### src/rtl/pll_reset_seq_pkg.sv
// Shared types and defaults for the PLL reset sequencer: state encoding,
// default count constants and a constant clog2 helper for the counter width.
package pll_reset_pkg;

    typedef enum logic [2:0] {
        ST_PLLRST  = 3'd0,
        ST_WAIT    = 3'd1,
        ST_STABLE  = 3'd2,
        ST_RELEASE = 3'd3,
        ST_READY   = 3'd4
    } state_e;

    localparam int unsigned DEF_LOCK_CYCLES    = 1024;
    localparam int unsigned DEF_TIMEOUT_CYCLES = 65536;
    localparam int unsigned DEF_PLL_RST_CYCLES = 16;
    localparam int unsigned DEF_STAGE_GAP      = 16;
    localparam int unsigned DEF_NUM_STAGES     = 3;

    function automatic int unsigned clog2_f(input int unsigned v);
        int unsigned r;
        r = 0;
        for (int i = 0; i < 32; i++) begin
            if (((v - 1) >> i) != 0) r = i + 1;
        end
        return r;
    endfunction

    function automatic int unsigned max4_f(input int unsigned a, input int unsigned b,
                                           input int unsigned c, input int unsigned d);
        int unsigned m;
        m = a;
        if (b > m) m = b;
        if (c > m) m = c;
        if (d > m) m = d;
        return m;
    endfunction

endpackage

### src/rtl/pll_reset_seq_if.sv
// Signal bundle between the reset sequencer and its surroundings (PLL wrapper,
// stage consumers), plus a debug view of the sequencer state.
interface pll_reset_seq_if #(
    parameter int unsigned NUM_STAGES = 3
);
    import pll_reset_pkg::*;

    // No valid/ready handshake here: every signal is a level, pll_lock is
    // asynchronous to the sequencer clock and all outputs are registered levels.
    logic                  pll_lock;
    logic                  pll_reset_o;
    logic [NUM_STAGES-1:0] stage_rst_n_o;
    logic                  ready_o;
    logic                  locked_o;
    logic [7:0]            retry_count_o;
    state_e                dbg_state_o;

    modport master (
        input  pll_lock,
        output pll_reset_o, stage_rst_n_o, ready_o, locked_o, retry_count_o, dbg_state_o
    );

    modport slave (
        output pll_lock,
        input  pll_reset_o, stage_rst_n_o, ready_o, locked_o, retry_count_o, dbg_state_o
    );

endinterface

### src/rtl/pll_reset_seq_sync2_n.sv
// Two-flop synchroniser with asynchronous active-low clear; used for the PLL
// lock flag here and for each stage reset in its consumer domain.
module sync2_n (
    input  logic clk_i,
    input  logic rst_n_i,
    input  logic d_i,
    output logic q_o
);
    logic meta_q;
    logic sync_q;

    always_ff @(posedge clk_i or negedge rst_n_i) begin
        if (!rst_n_i) begin
            meta_q <= 1'b0;
            sync_q <= 1'b0;
        end else begin
            meta_q <= d_i;
            sync_q <= meta_q;
        end
    end

    assign q_o = sync_q;

endmodule

### src/rtl/pll_reset_seq.sv
// PLL reset sequencer: pulses the PLL reset, qualifies lock with a stability
// window, retries on lock timeout, then releases staged resets and flags ready.
module pll_reset_seq
    import pll_reset_pkg::*;
#(
    parameter int unsigned LOCK_CYCLES    = DEF_LOCK_CYCLES,
    parameter int unsigned TIMEOUT_CYCLES = DEF_TIMEOUT_CYCLES,
    parameter int unsigned PLL_RST_CYCLES = DEF_PLL_RST_CYCLES,
    parameter int unsigned STAGE_GAP      = DEF_STAGE_GAP,
    parameter int unsigned NUM_STAGES     = DEF_NUM_STAGES
) (
    input  logic            clock,
    input  logic            reset_n,
    pll_reset_seq_if.master bus
);

    localparam int unsigned CW = clog2_f(max4_f(LOCK_CYCLES, TIMEOUT_CYCLES,
                                                PLL_RST_CYCLES, STAGE_GAP * NUM_STAGES)) + 1;

    localparam logic [CW-1:0] PLLRST_LAST  = CW'(PLL_RST_CYCLES - 1);
    localparam logic [CW-1:0] TIMEOUT_LAST = CW'(TIMEOUT_CYCLES - 1);
    // The lock_s=1 sample seen in ST_WAIT is stable cycle 1, so the counter
    // in ST_STABLE only needs to cover the remaining LOCK_CYCLES-1 samples.
    localparam logic [CW-1:0] STABLE_LAST  = CW'(LOCK_CYCLES - 2);
    localparam logic [CW-1:0] RELEASE_LAST = CW'(NUM_STAGES * STAGE_GAP - 1);

    logic lock_s;

    state_e                state_q, state_d;
    logic [CW-1:0]         cnt_q, cnt_d;
    logic [7:0]            retry_q, retry_d;
    logic                  pll_reset_q;
    logic [NUM_STAGES-1:0] stage_q, stage_d;
    logic                  ready_q;

    sync2_n u_lock_sync (
        .clk_i   (clock),
        .rst_n_i (reset_n),
        .d_i     (bus.pll_lock),
        .q_o     (lock_s)
    );

    always_comb begin
        state_d = state_q;
        retry_d = retry_q;
        case (state_q)
            ST_PLLRST: begin
                if (cnt_q == PLLRST_LAST) state_d = ST_WAIT;
            end
            ST_WAIT: begin
                if (lock_s) begin
                    state_d = ST_STABLE;
                end else if (cnt_q == TIMEOUT_LAST) begin
                    state_d = ST_PLLRST;
                    if (retry_q != 8'hFF) retry_d = retry_q + 8'd1;
                end
            end
            ST_STABLE: begin
                if (!lock_s) state_d = ST_WAIT;
                else if (cnt_q == STABLE_LAST) state_d = ST_RELEASE;
            end
            ST_RELEASE: begin
                if (!lock_s) state_d = ST_WAIT;
                else if (cnt_q == RELEASE_LAST) state_d = ST_READY;
            end
            ST_READY: begin
                if (!lock_s) state_d = ST_WAIT;
            end
            default: state_d = ST_PLLRST;
        endcase

        // ST_READY holds its counter so it never wraps while parked there.
        if (state_d != state_q)      cnt_d = '0;
        else if (state_q == ST_READY) cnt_d = cnt_q;
        else                          cnt_d = cnt_q + CW'(1);

        for (int k = 0; k < int'(NUM_STAGES); k++) begin
            stage_d[k] = (state_d == ST_READY) ||
                         ((state_d == ST_RELEASE) && (cnt_d >= CW'(k * STAGE_GAP)));
        end
    end

    always_ff @(posedge clock or negedge reset_n) begin
        if (!reset_n) begin
            state_q     <= ST_PLLRST;
            cnt_q       <= '0;
            retry_q     <= 8'd0;
            pll_reset_q <= 1'b1;
            stage_q     <= '0;
            ready_q     <= 1'b0;
        end else begin
            state_q     <= state_d;
            cnt_q       <= cnt_d;
            retry_q     <= retry_d;
            pll_reset_q <= (state_d == ST_PLLRST);
            stage_q     <= stage_d;
            ready_q     <= (state_d == ST_READY);
        end
    end

    assign bus.pll_reset_o   = pll_reset_q;
    assign bus.stage_rst_n_o = stage_q;
    assign bus.ready_o       = ready_q;
    assign bus.locked_o      = lock_s;
    assign bus.retry_count_o = retry_q;
    assign bus.dbg_state_o   = state_q;

endmodule

### src/flat_wrapper.sv
// flat-port wrapper written by rule: the top's interface ports become plain ports
module pll_reset_seq_flat import pll_reset_pkg::*;
#(
    parameter int unsigned LOCK_CYCLES    = DEF_LOCK_CYCLES,
    parameter int unsigned TIMEOUT_CYCLES = DEF_TIMEOUT_CYCLES,
    parameter int unsigned PLL_RST_CYCLES = DEF_PLL_RST_CYCLES,
    parameter int unsigned STAGE_GAP      = DEF_STAGE_GAP,
    parameter int unsigned NUM_STAGES     = DEF_NUM_STAGES
)
  (clock, reset_n, bus_pll_lock, bus_pll_reset_o, bus_stage_rst_n_o, bus_ready_o, bus_locked_o, bus_retry_count_o, bus_dbg_state_o);
  pll_reset_seq_if #(.NUM_STAGES(NUM_STAGES)) bus_i ();
  input  logic clock;
  input  logic reset_n;
  input wire logic [$bits(bus_i.pll_lock)-1:0] bus_pll_lock;
  output wire logic [$bits(bus_i.pll_reset_o)-1:0] bus_pll_reset_o;
  output wire logic [$bits(bus_i.stage_rst_n_o)-1:0] bus_stage_rst_n_o;
  output wire logic [$bits(bus_i.ready_o)-1:0] bus_ready_o;
  output wire logic [$bits(bus_i.locked_o)-1:0] bus_locked_o;
  output wire logic [$bits(bus_i.retry_count_o)-1:0] bus_retry_count_o;
  output wire logic [$bits(bus_i.dbg_state_o)-1:0] bus_dbg_state_o;
  assign bus_i.pll_lock = bus_pll_lock;
  assign bus_pll_reset_o = bus_i.pll_reset_o;
  assign bus_stage_rst_n_o = bus_i.stage_rst_n_o;
  assign bus_ready_o = bus_i.ready_o;
  assign bus_locked_o = bus_i.locked_o;
  assign bus_retry_count_o = bus_i.retry_count_o;
  assign bus_dbg_state_o = bus_i.dbg_state_o;
  pll_reset_seq #(.LOCK_CYCLES(LOCK_CYCLES), .TIMEOUT_CYCLES(TIMEOUT_CYCLES), .PLL_RST_CYCLES(PLL_RST_CYCLES), .STAGE_GAP(STAGE_GAP), .NUM_STAGES(NUM_STAGES)) u_core (.clock(clock), .reset_n(reset_n), .bus(bus_i));
endmodule
### config.mk
export PLATFORM = ihp-sg13g2
export DESIGN_NAME = pll_reset_seq_flat
export DESIGN_NICKNAME = d
export VERILOG_FILES = /design/src/rtl/pll_reset_seq_pkg.sv /design/src/rtl/pll_reset_seq_if.sv /design/src/rtl/pll_reset_seq_sync2_n.sv /design/src/rtl/pll_reset_seq.sv /design/src/flat_wrapper.sv
export SDC_FILE = /design/constraint.sdc
export NUM_CORES = 1
export LEC_CHECK = 0
export BUFFER_PORTS_ARGS = -buffer_cell sg13g2_buf_2
export CORE_MARGIN = 25
export CORE_UTILIZATION = 45
export CTS_BUF_LIST = sg13g2_buf_8
export CTS_CLUSTER_SIZE = 6
export DETAILED_ROUTE_END_ITERATION = 8
export PLACE_DENSITY = 0.69
export SLEW_MARGIN = 25
export SYNTH_ARGS = -nofsm -noshare
export SYNTH_HDL_FRONTEND = slang
export SYNTH_SLANG_ARGS = --single-unit
### constraint.sdc
create_clock -name clock -period 2 [get_ports clock]
set_input_delay 0.4 -clock clock [delete_from_list [all_inputs] [get_ports clock]]
set_output_delay 0.4 -clock clock [all_outputs]
set_load 0.03 [all_outputs]
==> results summary, run 1 <==
The number of cells produced by synthesis came out at 221. The slack of the worst reg-to-reg path came out at 420 ps. The multi-input logic area is 1680 sq um. The number of nets produced by synthesis came out at 224. For this design, the CTS-stage hold fixing added 0 buffers. After synthesis, the mean cell area works out to 16.2 sq um. The maximum achievable frequency came out at 633 MHz.

For this configuration, the core starts out at a cell density of 0.465. In the global route stage, overall resource usage came out at 0.0440. After detailed routing, the average wire length per cell comes to 22.7 um. The final sum of negative setup slack is 0 ps.

The placeable core region is 7720 sq um. In this run the vertical extent of the chip is 139 um. The post-route fraction of the period consumed by the critical path is 0.789.

For the pin with the worst max-slew slack, the measured transition is 294 ps. The number of antenna violations at the first check in global routing came out at 0. The netlist uses 29 different library cells. The arrival time at the worst endpoint came out at 1630 ps. The most repeated library cell on the critical path is sg13g2_buf_1. On the final layout, the worst clock skew is 2.62 ps. After detailed routing, the number of remaining DRC violations is 0. IR analysis of the VDD net gives a maximum drop of 0.00286 V.

Routability-driven placement finished with a final weighted congestion of 0.495. The power per cell area is 499 nW/um^2. The start of the worst register-to-register path is u_core.cnt_q[4].

The setup fix buffers added after clock tree synthesis came out at 0. The path with the worst hold slack has its endpoint at u_core.u_lock_sync.q_o. The number of failing hold endpoints at the final stage is 0.

The first global-routing pass estimated 9590 um of wire. The number of cells on the worst hold path came out at 0. The final count of negative-setup-slack endpoints is 0.

The final critical path time including I/O delays and setup is 1580 ps. The sequential cell area came out at 1670 sq um. The worst setup path is captured at a flip-flop. The HPWL after detailed placement is 4520 um.

The net count of the finished layout is 258. The number of stages on the worst setup path came out at 8. The worst endpoint required time is 2050 ps. The worst-path maximum fanout came out at 8. The final cell utilization of the core came out at 0.511. The relative max-transition margin is 0.883. The clock insertion delay at the later pin of the skew report is 170 ps. The buffer levels on the longest clock path came out at 2.

The critical path goes through buf_1 > or2_1 > nor4_2 > nand3_1 > a21o_1 > nor3_2 > buf_1 > nor2_1. Measured along the x axis, the die boundary spans 139 um. Of the synthesized area, sequential elements account for 0.464. The biggest cell delay along the critical path is 230 ps.

The number of nets with antenna violations after routing is 0. The max-slew violation count came out at 0. The post-detailed-routing wire length came out at 5890 um. The share of cells above drive strength 1 is 0.127. The H-tree level count is 3. The critical setup path kind is flip-flop to flip-flop.

The type of the tightest min-delay check is flip-flop to flip-flop. The fill cell instance count of the final layout is 438. After clock tree synthesis, the repair step resized 0 gates. The master of the slowest instance on the critical path is sg13g2_nand3_1. The pin count of the biggest net entering global routing is 9. Clock tree synthesis found a total of 34 sinks. The number of top-level design ports is 20.

The number of rows in the core area came out at 23. The number of max-fanout violations in the final report came out at 0. The clock root buffer master is sg13g2_buf_8.

The number of cells on the worst reg-to-reg path is 8. The repair_antennas step left the layout with diodes totalling 0. Summed over all layers, the global routing overflow is 0. The number of synthesized register bits came out at 34. STA classifies the critical path startpoint as a flip-flop. The number of vias per cell came out at 6.24.

The analysis attributes to cell leakage a power of 256 nW. The number of maximum-capacitance violations is 0. The number of I/O port buffers is 19. TritonCTS created 9 clock buffers. The via count of the routed design is 1,615. The kind of cell with the highest combined delay along the critical path is simple AND/OR/NAND/NOR gates. The flow inserted 0 tap cells. The endpoint identified for the worst register-to-register timing path is u_core.cnt_q[12]. The cell area after synthesis is 3590 sq um. The die outline area is 19,400 sq um. The clock transition at the registers of the reported paths came out at 30 ps. The number of global-route vias before repair is 1,617. The DRC violation total after the first TritonRoute iteration came out at 126. The number of synthesis warnings came out at 1. The flow ran to the end, and the final reports show no timing, DRC or antenna violations. The area added between synthesis and finish is 10.0%. TritonCTS built the clock tree.

The number of optimization iterations in the first detailed-route pass is 4. Setup repair after global routing left no endpoint under its margin. The startpoint identified for the worst hold timing path is u_core.u_lock_sync.meta_q. The number of buffers and inverters on the critical path came out at 2.
[power breakdown]
part	internal, W	total [W]	switching, W
registers	0.00101	0.00105	0.0000430
clock network	0.000338	0.000533	0.000194
logic	0.000135	0.000388	0.000253
total	0.00148	0.00197	0.000490
[routing by layer]
layer	part of all wire	vias up	wire length, um	GRT usage
Metal5	0	-	0	0
Metal4	0.028	0	165	0.000936
Metal3	0.45	24	2620	0.0677
Metal2	0.53	732	3100	0.112
Metal1	-	859	-	-
[metrics by stage]
step,instance area [sq um],cells,setup WS (ps),hold WS [ps],power [W]
after CTS,3950,259,440,193,0.00199
final,3950,259,421,194,0.00197
after global placement,3700,244,430,185,0.00144
after detailed placement,3700,244,452,184,0.00145
after floorplan,3590,221,562,184,0.00139
after global routing,3950,259,318,196,0.00207
[placed cells by master, fill, tap and decap left out, types with 3 or more instances in the layout]
cell type and n:
sg13g2_a21oi_1 5, sg13g2_and4_1 4, sg13g2_and2_1 6, sg13g2_o21ai_1 7, sg13g2_inv_1 19, sg13g2_nand3_1 26
sg13g2_nor2_1 27, sg13g2_a22oi_1 3, sg13g2_xnor2_1 19, sg13g2_nor4_1 4, sg13g2_buf_8 9, sg13g2_buf_1 16
sg13g2_buf_2 19, sg13g2_a21o_1 6, sg13g2_nand4_1 12, sg13g2_xor2_1 4, sg13g2_dfrbpq_1 34, sg13g2_nand2_1 17
sg13g2_nor3_1 3, sg13g2_or3_1 3
[how the worst max path moves through the flow]
| stage | startpoint | endpoint | slack, ps |
|---|---|---|---|
| 6_report | u_core.cnt_q[4] | u_core.cnt_q[12] | 420 |
| 5_1_grt | u_core.cnt_q[4] | u_core.cnt_q[12] | 320 |
| 4_1_cts | u_core.cnt_q[4] | u_core.cnt_q[12] | 440 |
| 3_5_place_dp | u_core.cnt_q[4] | u_core.cnt_q[12] | 450 |
| 3_3_place_gp | u_core.cnt_q[4] | u_core.cnt_q[11] | 430 |
| 2_1_floorplan | u_core.bus.dbg_state_o[0] | u_core.bus.retry_count_o[4] | 560 |
[logic make-up after synthesis]
| logic type | Yosys count | synth area share |
|---|---|---|
| AOI/OAI and AO/OA | 21 | 0.0606 |
| DFF | 34 | 0.464 |
| buffers and inverters | 25 | 0.0683 |
| and+or+nand+nor | 117 | 0.309 |
| muxes | 1 | 0.00506 |
| xor gates and xnor gates | 23 | 0.0930 |
[sequential cells by signal, summed over array words and instances (netlist names)]
| name | cells |
|---|---|
| u_core.bus.dbg_state_o | 2 |
| u_core.bus.pll_reset_o | 1 |
| u_core.bus.ready_o | 1 |
| u_core.bus.retry_count_o | 8 |
| u_core.bus.stage_rst_n_o | 3 |
| u_core.cnt_q | 17 |
| u_core.u_lock_sync.meta_q | 1 |
| u_core.u_lock_sync.q_o | 1 |
[cell usage after synthesis (all sizes together)]
| cell | count | area (sq um) |
|---|---|---|
| dfrbpq | 34 | 1670 |
| nor2 | 27 | 196 |
| nand3 | 26 | 236 |
| xnor2 | 19 | 276 |
| nand2 | 17 | 123 |
| inv | 13 | 70.8 |
| buf | 12 | 174 |
| nand4 | 12 | 131 |
| o21ai | 7 | 63.5 |
| a21o | 6 | 76.2 |
| and2 | 6 | 54.4 |
| nor4 | 6 | 87.1 |
| a21oi | 5 | 45.4 |
| and4 | 5 | 74.4 |
| nor3 | 5 | 59.9 |
| xor2 | 4 | 58.1 |
| a22oi | 3 | 32.5 |
| or3 | 3 | 38.1 |
| nand2b | 2 | 18.1 |
| nand3b | 2 | 25.4 |
| nor2b | 2 | 18.1 |
| or2 | 2 | 18.1 |
| or4 | 2 | 29.0 |
| mux2 | 1 | 18.1 |
[layout make-up]
class | count | share of cell area
clock buffers | 9 | 0.0538
clock inverters | 6 | 0.00827
inverters | 13 | 0.0179
multi-input cells | 162 | 0.425
flip-flops and latches | 34 | 0.422
repair buffers | 35 | 0.0731
Note: power is estimated with default switching activity, not from simulation.
==> run 2: changes to the inputs <==
ABC_AREA = 1   (was not set)
PLACE_DENSITY = 0.72   (was 0.69)
clock period = 1.3 ns   (was 2 ns; I/O delays follow)
==> run 2 against run 1 <==
Against the previous run: the flow now finishes with violations (negative setup slack); sequential share of layout area shrank 4.6 points; final cell count grew 29%; design area grew 14%; via count grew 5.1%; sequential power grew 55%; fmax grew 7.0%; non-clock buffer count grew 63; combinational power grew to 2.7 times the previous value; synthesized area shrank 7.6%; critical path type unchanged; critical endpoint is now u_core.bus.stage_rst_n_o[1]; largest power group unchanged.
==> results summary, run 2 <==
The worst pin sits at a relative slew slack of 0.903. For this configuration, the core starts out at a cell density of 0.469. The die is 136 um wide. The number of top-level design ports is 20. The via count of the routed design came out at 1,698. The cell area after synthesis came out at 3310 sq um.

The tap cell count came out at 0. The number of distinct library cells after synthesis is 25. The clock sink count is 34. The aggregate global-route resource usage came out at 0.0481. The sequential fraction of design power came out at 0.469. The Metal3 wirelength from detailed routing is 2550 um.

Of the synthesized area, sequential elements account for 0.502. The signal on the critical path passes through nand2_2 > nor2_2 > buf_1 > nand2_2 > nor2b_2 > and2_2 > buf_2 > xnor2_1 > o21ai_1 > nand2_1 > nor2b_1 > nand2_1 > nand2_2 > nand2_1. In this run, CTS created clock tree buffers numbering 9. TritonCTS built the clock tree.

The post-route fraction of the period consumed by the critical path is 1.13. The number of rows in the core area is 22. The maximum resistive drop on vdd is 0.00766 V.

The clock reaches the later pin of the worst-skew pair after 170 ps. The number of failing hold endpoints at the final stage came to 0. The placeable core region is 7070 sq um. After synthesis the netlist holds a flip-flop and latch count of 34. The buffer levels on the longest clock path came out at 2.

The share of total power dissipated in combinational logic is 0.296. The number of nets in the finished design is 332. The power per cell area came out at 774 nW/um^2. The fill cell instance count of the final layout is 383. The most used standard cell by instance count after synthesis is sg13g2_nand2_1. The switching power total came out at 0.000867 W. After layout, the minimum clock period comes to 1470 ps. Cell internal power was estimated by the tool at 0.00262 W.

The global route total overflow came out at 0. The final hold slack came out at 177 ps. The multi-input logic area came out at 1580 sq um. The checks that failed: negative setup slack.

For this run, the leading register cell type out of synthesis is sg13g2_dfrbpq_1. Summed over all nets, wire length on Metal4 after detailed routing comes to 118 um. The area added between synthesis and finish came out at 35.7%. For this design, the slowest cell found on the critical path is sg13g2_dfrbpq_2.

The number of antenna violations at the first check in global routing came out at 0. Counting flops per register, the top entry is u_core.cnt_q. The die outline area came out at 18,400 sq um.

The worst endpoint required time came out at 1360 ps. The type of the tightest min-delay check is input pin to flip-flop. STA classifies the critical path endpoint as a flip-flop. Summing all flip-flop and latch instances after layout gives 1690 sq um.

The final instance area came out at 4500 sq um. The average footprint of a synthesized cell is 14.9 sq um. The fraction of power spent switching nets came out at 0.249.

The final count of negative-setup-slack endpoints came out at 18. Synthesis produced a netlist with a net count of 225. The worst setup path is launched from a flip-flop.

At the pin with the least slew margin, the transition time is 243 ps. Setup repair after global routing could not meet its margin everywhere. The share of power burned in the clock network came out at 0.235. The clock transition at the registers of the reported paths came out at 30 ps. The run finished, with violations left. The number of cells produced by synthesis is 222. The top cell types in the final layout, fill and taps aside, are sg13g2_buf_1 (71), sg13g2_inv_1 (31), sg13g2_nand2_1 (31). The y dimension of the die came out at 136 um. The share of cells above drive strength 1 is 0.318. The number of I/O port buffers came out at 19. The number of flip-flops under the largest register name came out at 17.

The number of vias per cell came out at 5.10. OpenSTA, run right after detailed placement, puts the worst setup slack at -182 ps. After synthesis, the cell types taking the most area are sg13g2_dfrbpq_1 (50%), sg13g2_nand2_1 (8.8%), sg13g2_nor2_1 (5.5%). The post-detailed-routing wire length came out at 6200 um.

The count of unresolved DRC violations after routing is 0. The last weighted congestion value of the routability-driven placer is 0.505. The pin count of the biggest net entering global routing is 9. The cell sitting at the root of the clock tree is a sg13g2_buf_8.

The number of max-fanout violations in the final report came out at 0. The DRC violation total after the first TritonRoute iteration is 88. The worst setup slack after layout is -175 ps. The number of optimization iterations in the first detailed-route pass came out at 4. The length of routed wiring on Metal2 is 3540 um.

The number of global-route vias before repair came out at 1,742. Timing would allow up to 678 MHz. The number of maximum-capacitance violations is 0. The max-slew violation count is 0. The wire length of the first global-routing pass is 9800 um. The HPWL after detailed placement came out at 4820 um. The number of synthesis warnings is 1.

For the final routed database, the setup TNS stands at -1840 ps. The number of nets with antenna violations after routing is 0. The setup path with the least slack is of type flip-flop to flip-flop. The largest single stage delay on the critical path is 190 ps. The clock arrives with 2.13 ps of skew. The clock tree synthesis step divided the H-tree into 3 levels.

The average wire per standard cell came out at 18.6 um. The antenna diode count is 0. Data arrives at the worst endpoint at 1530 ps. The library cell used most frequently in the layout, excluding fill and tap cells, is sg13g2_buf_1. Counting instances in the post-synthesis netlist gives the leading cell types as sg13g2_nand2_1 (40), sg13g2_dfrbpq_1 (34), sg13g2_inv_1 (28). The overall power consumption came out at 0.00348 W. Of all cell types, the one taking the most synthesized area is sg13g2_dfrbpq_1. Along the worst path, the maximum fanout reaches 4. The share of synthesized area in the top cell type comes to 0.502. The total leakage power came out at 185 nW.

The total placed instance area is 4020 sq um.
[run 2: final timing paths]
path | startpoint | endpoint | slack [ps] | depth (start not counted)
worst min-delay path | bus_pll_lock | u_core.u_lock_sync.meta_q | 180 | 1
worst min register to register | u_core.u_lock_sync.meta_q | u_core.u_lock_sync.q_o | 190 | 0
worst max register to register | u_core.cnt_q[1] | u_core.bus.stage_rst_n_o[1] | -170 | 14
worst max-delay path | u_core.cnt_q[1] | u_core.bus.stage_rst_n_o[1] | -170 | 14
max in group asynchronous | reset_n | u_core.cnt_q[7] | 650 | 2
min in group asynchronous | reset_n | u_core.bus.dbg_state_o[0] | 340 | 1
[run 2: repair_timing]
| item | CTS | global route |
|---|---|---|
| pin swaps | 7 | 17 |
| resized for setup | 15 | 24 |
| setup buffers | 5 | 8 |
| endpoints found under the setup margin | 19 | 29 |
| hold buffers | 0 | 0 |
[run 2: metrics by stage]
stage	std cells	util
finish	333	0.637
global route	333	0.637
CTS	330	0.621
detailed placement	310	0.570
global placement	310	0.570
floorplan	222	-
[run 2: area by class of cell]
| cell class | instances | share of cell area |
|---|---|---|
| Clock buffer | 9 | 0.0472 |
| Clock inverter | 6 | 0.00726 |
| Inverter | 30 | 0.0391 |
| Multi-Input combinational cell | 156 | 0.352 |
| Sequential cell | 34 | 0.376 |
| Timing Repair Buffer | 98 | 0.179 |
[run 2: power by group through the flow]
stage	Sequential, W	Combinational, W	Clock, W
2_1_floorplan	0.00167	0.000391	0
3_3_place_gp	0.00164	0.000683	0
3_5_place_dp	0.00164	0.000693	0
4_1_cts	0.00163	0.000884	0.000842
5_1_grt	0.00165	0.00112	0.000882
6_report	0.00163	0.00103	0.000820
[run 2: cell families (layout without fill, tap and decap cells)]
family | after synthesis | after routing | share of synthesized area
AOI/OAI and AO/OA | 10 | 10 | 0.0274
xor gates and xnor gates | 13 | 13 | 0.0569
buffers and inverters | 32 | 143 | 0.0580
DFF | 34 | 34 | 0.502
and+or+nand+nor | 133 | 133 | 0.355
[run 2: critical path: cells and delay by family (launching register included)]
kind / cells / cell delay (ps)
flops: 1 / 190
simple gates: 10 / 760
compound gates: 1 / 120
xor+xnor: 1 / 100
buf+inv: 2 / 200
[run 2: layer usage]
| metal | GRT usage | vias to the layer above | part of all wire |
|---|---|---|---|
| Metal1 | - | 940 | - |
| Metal2 | 0.126 | 739 | 0.57 |
| Metal3 | 0.0728 | 19 | 0.41 |
| Metal4 | 0 | 0 | 0.019 |
| Metal5 | 0 | - | 0 |
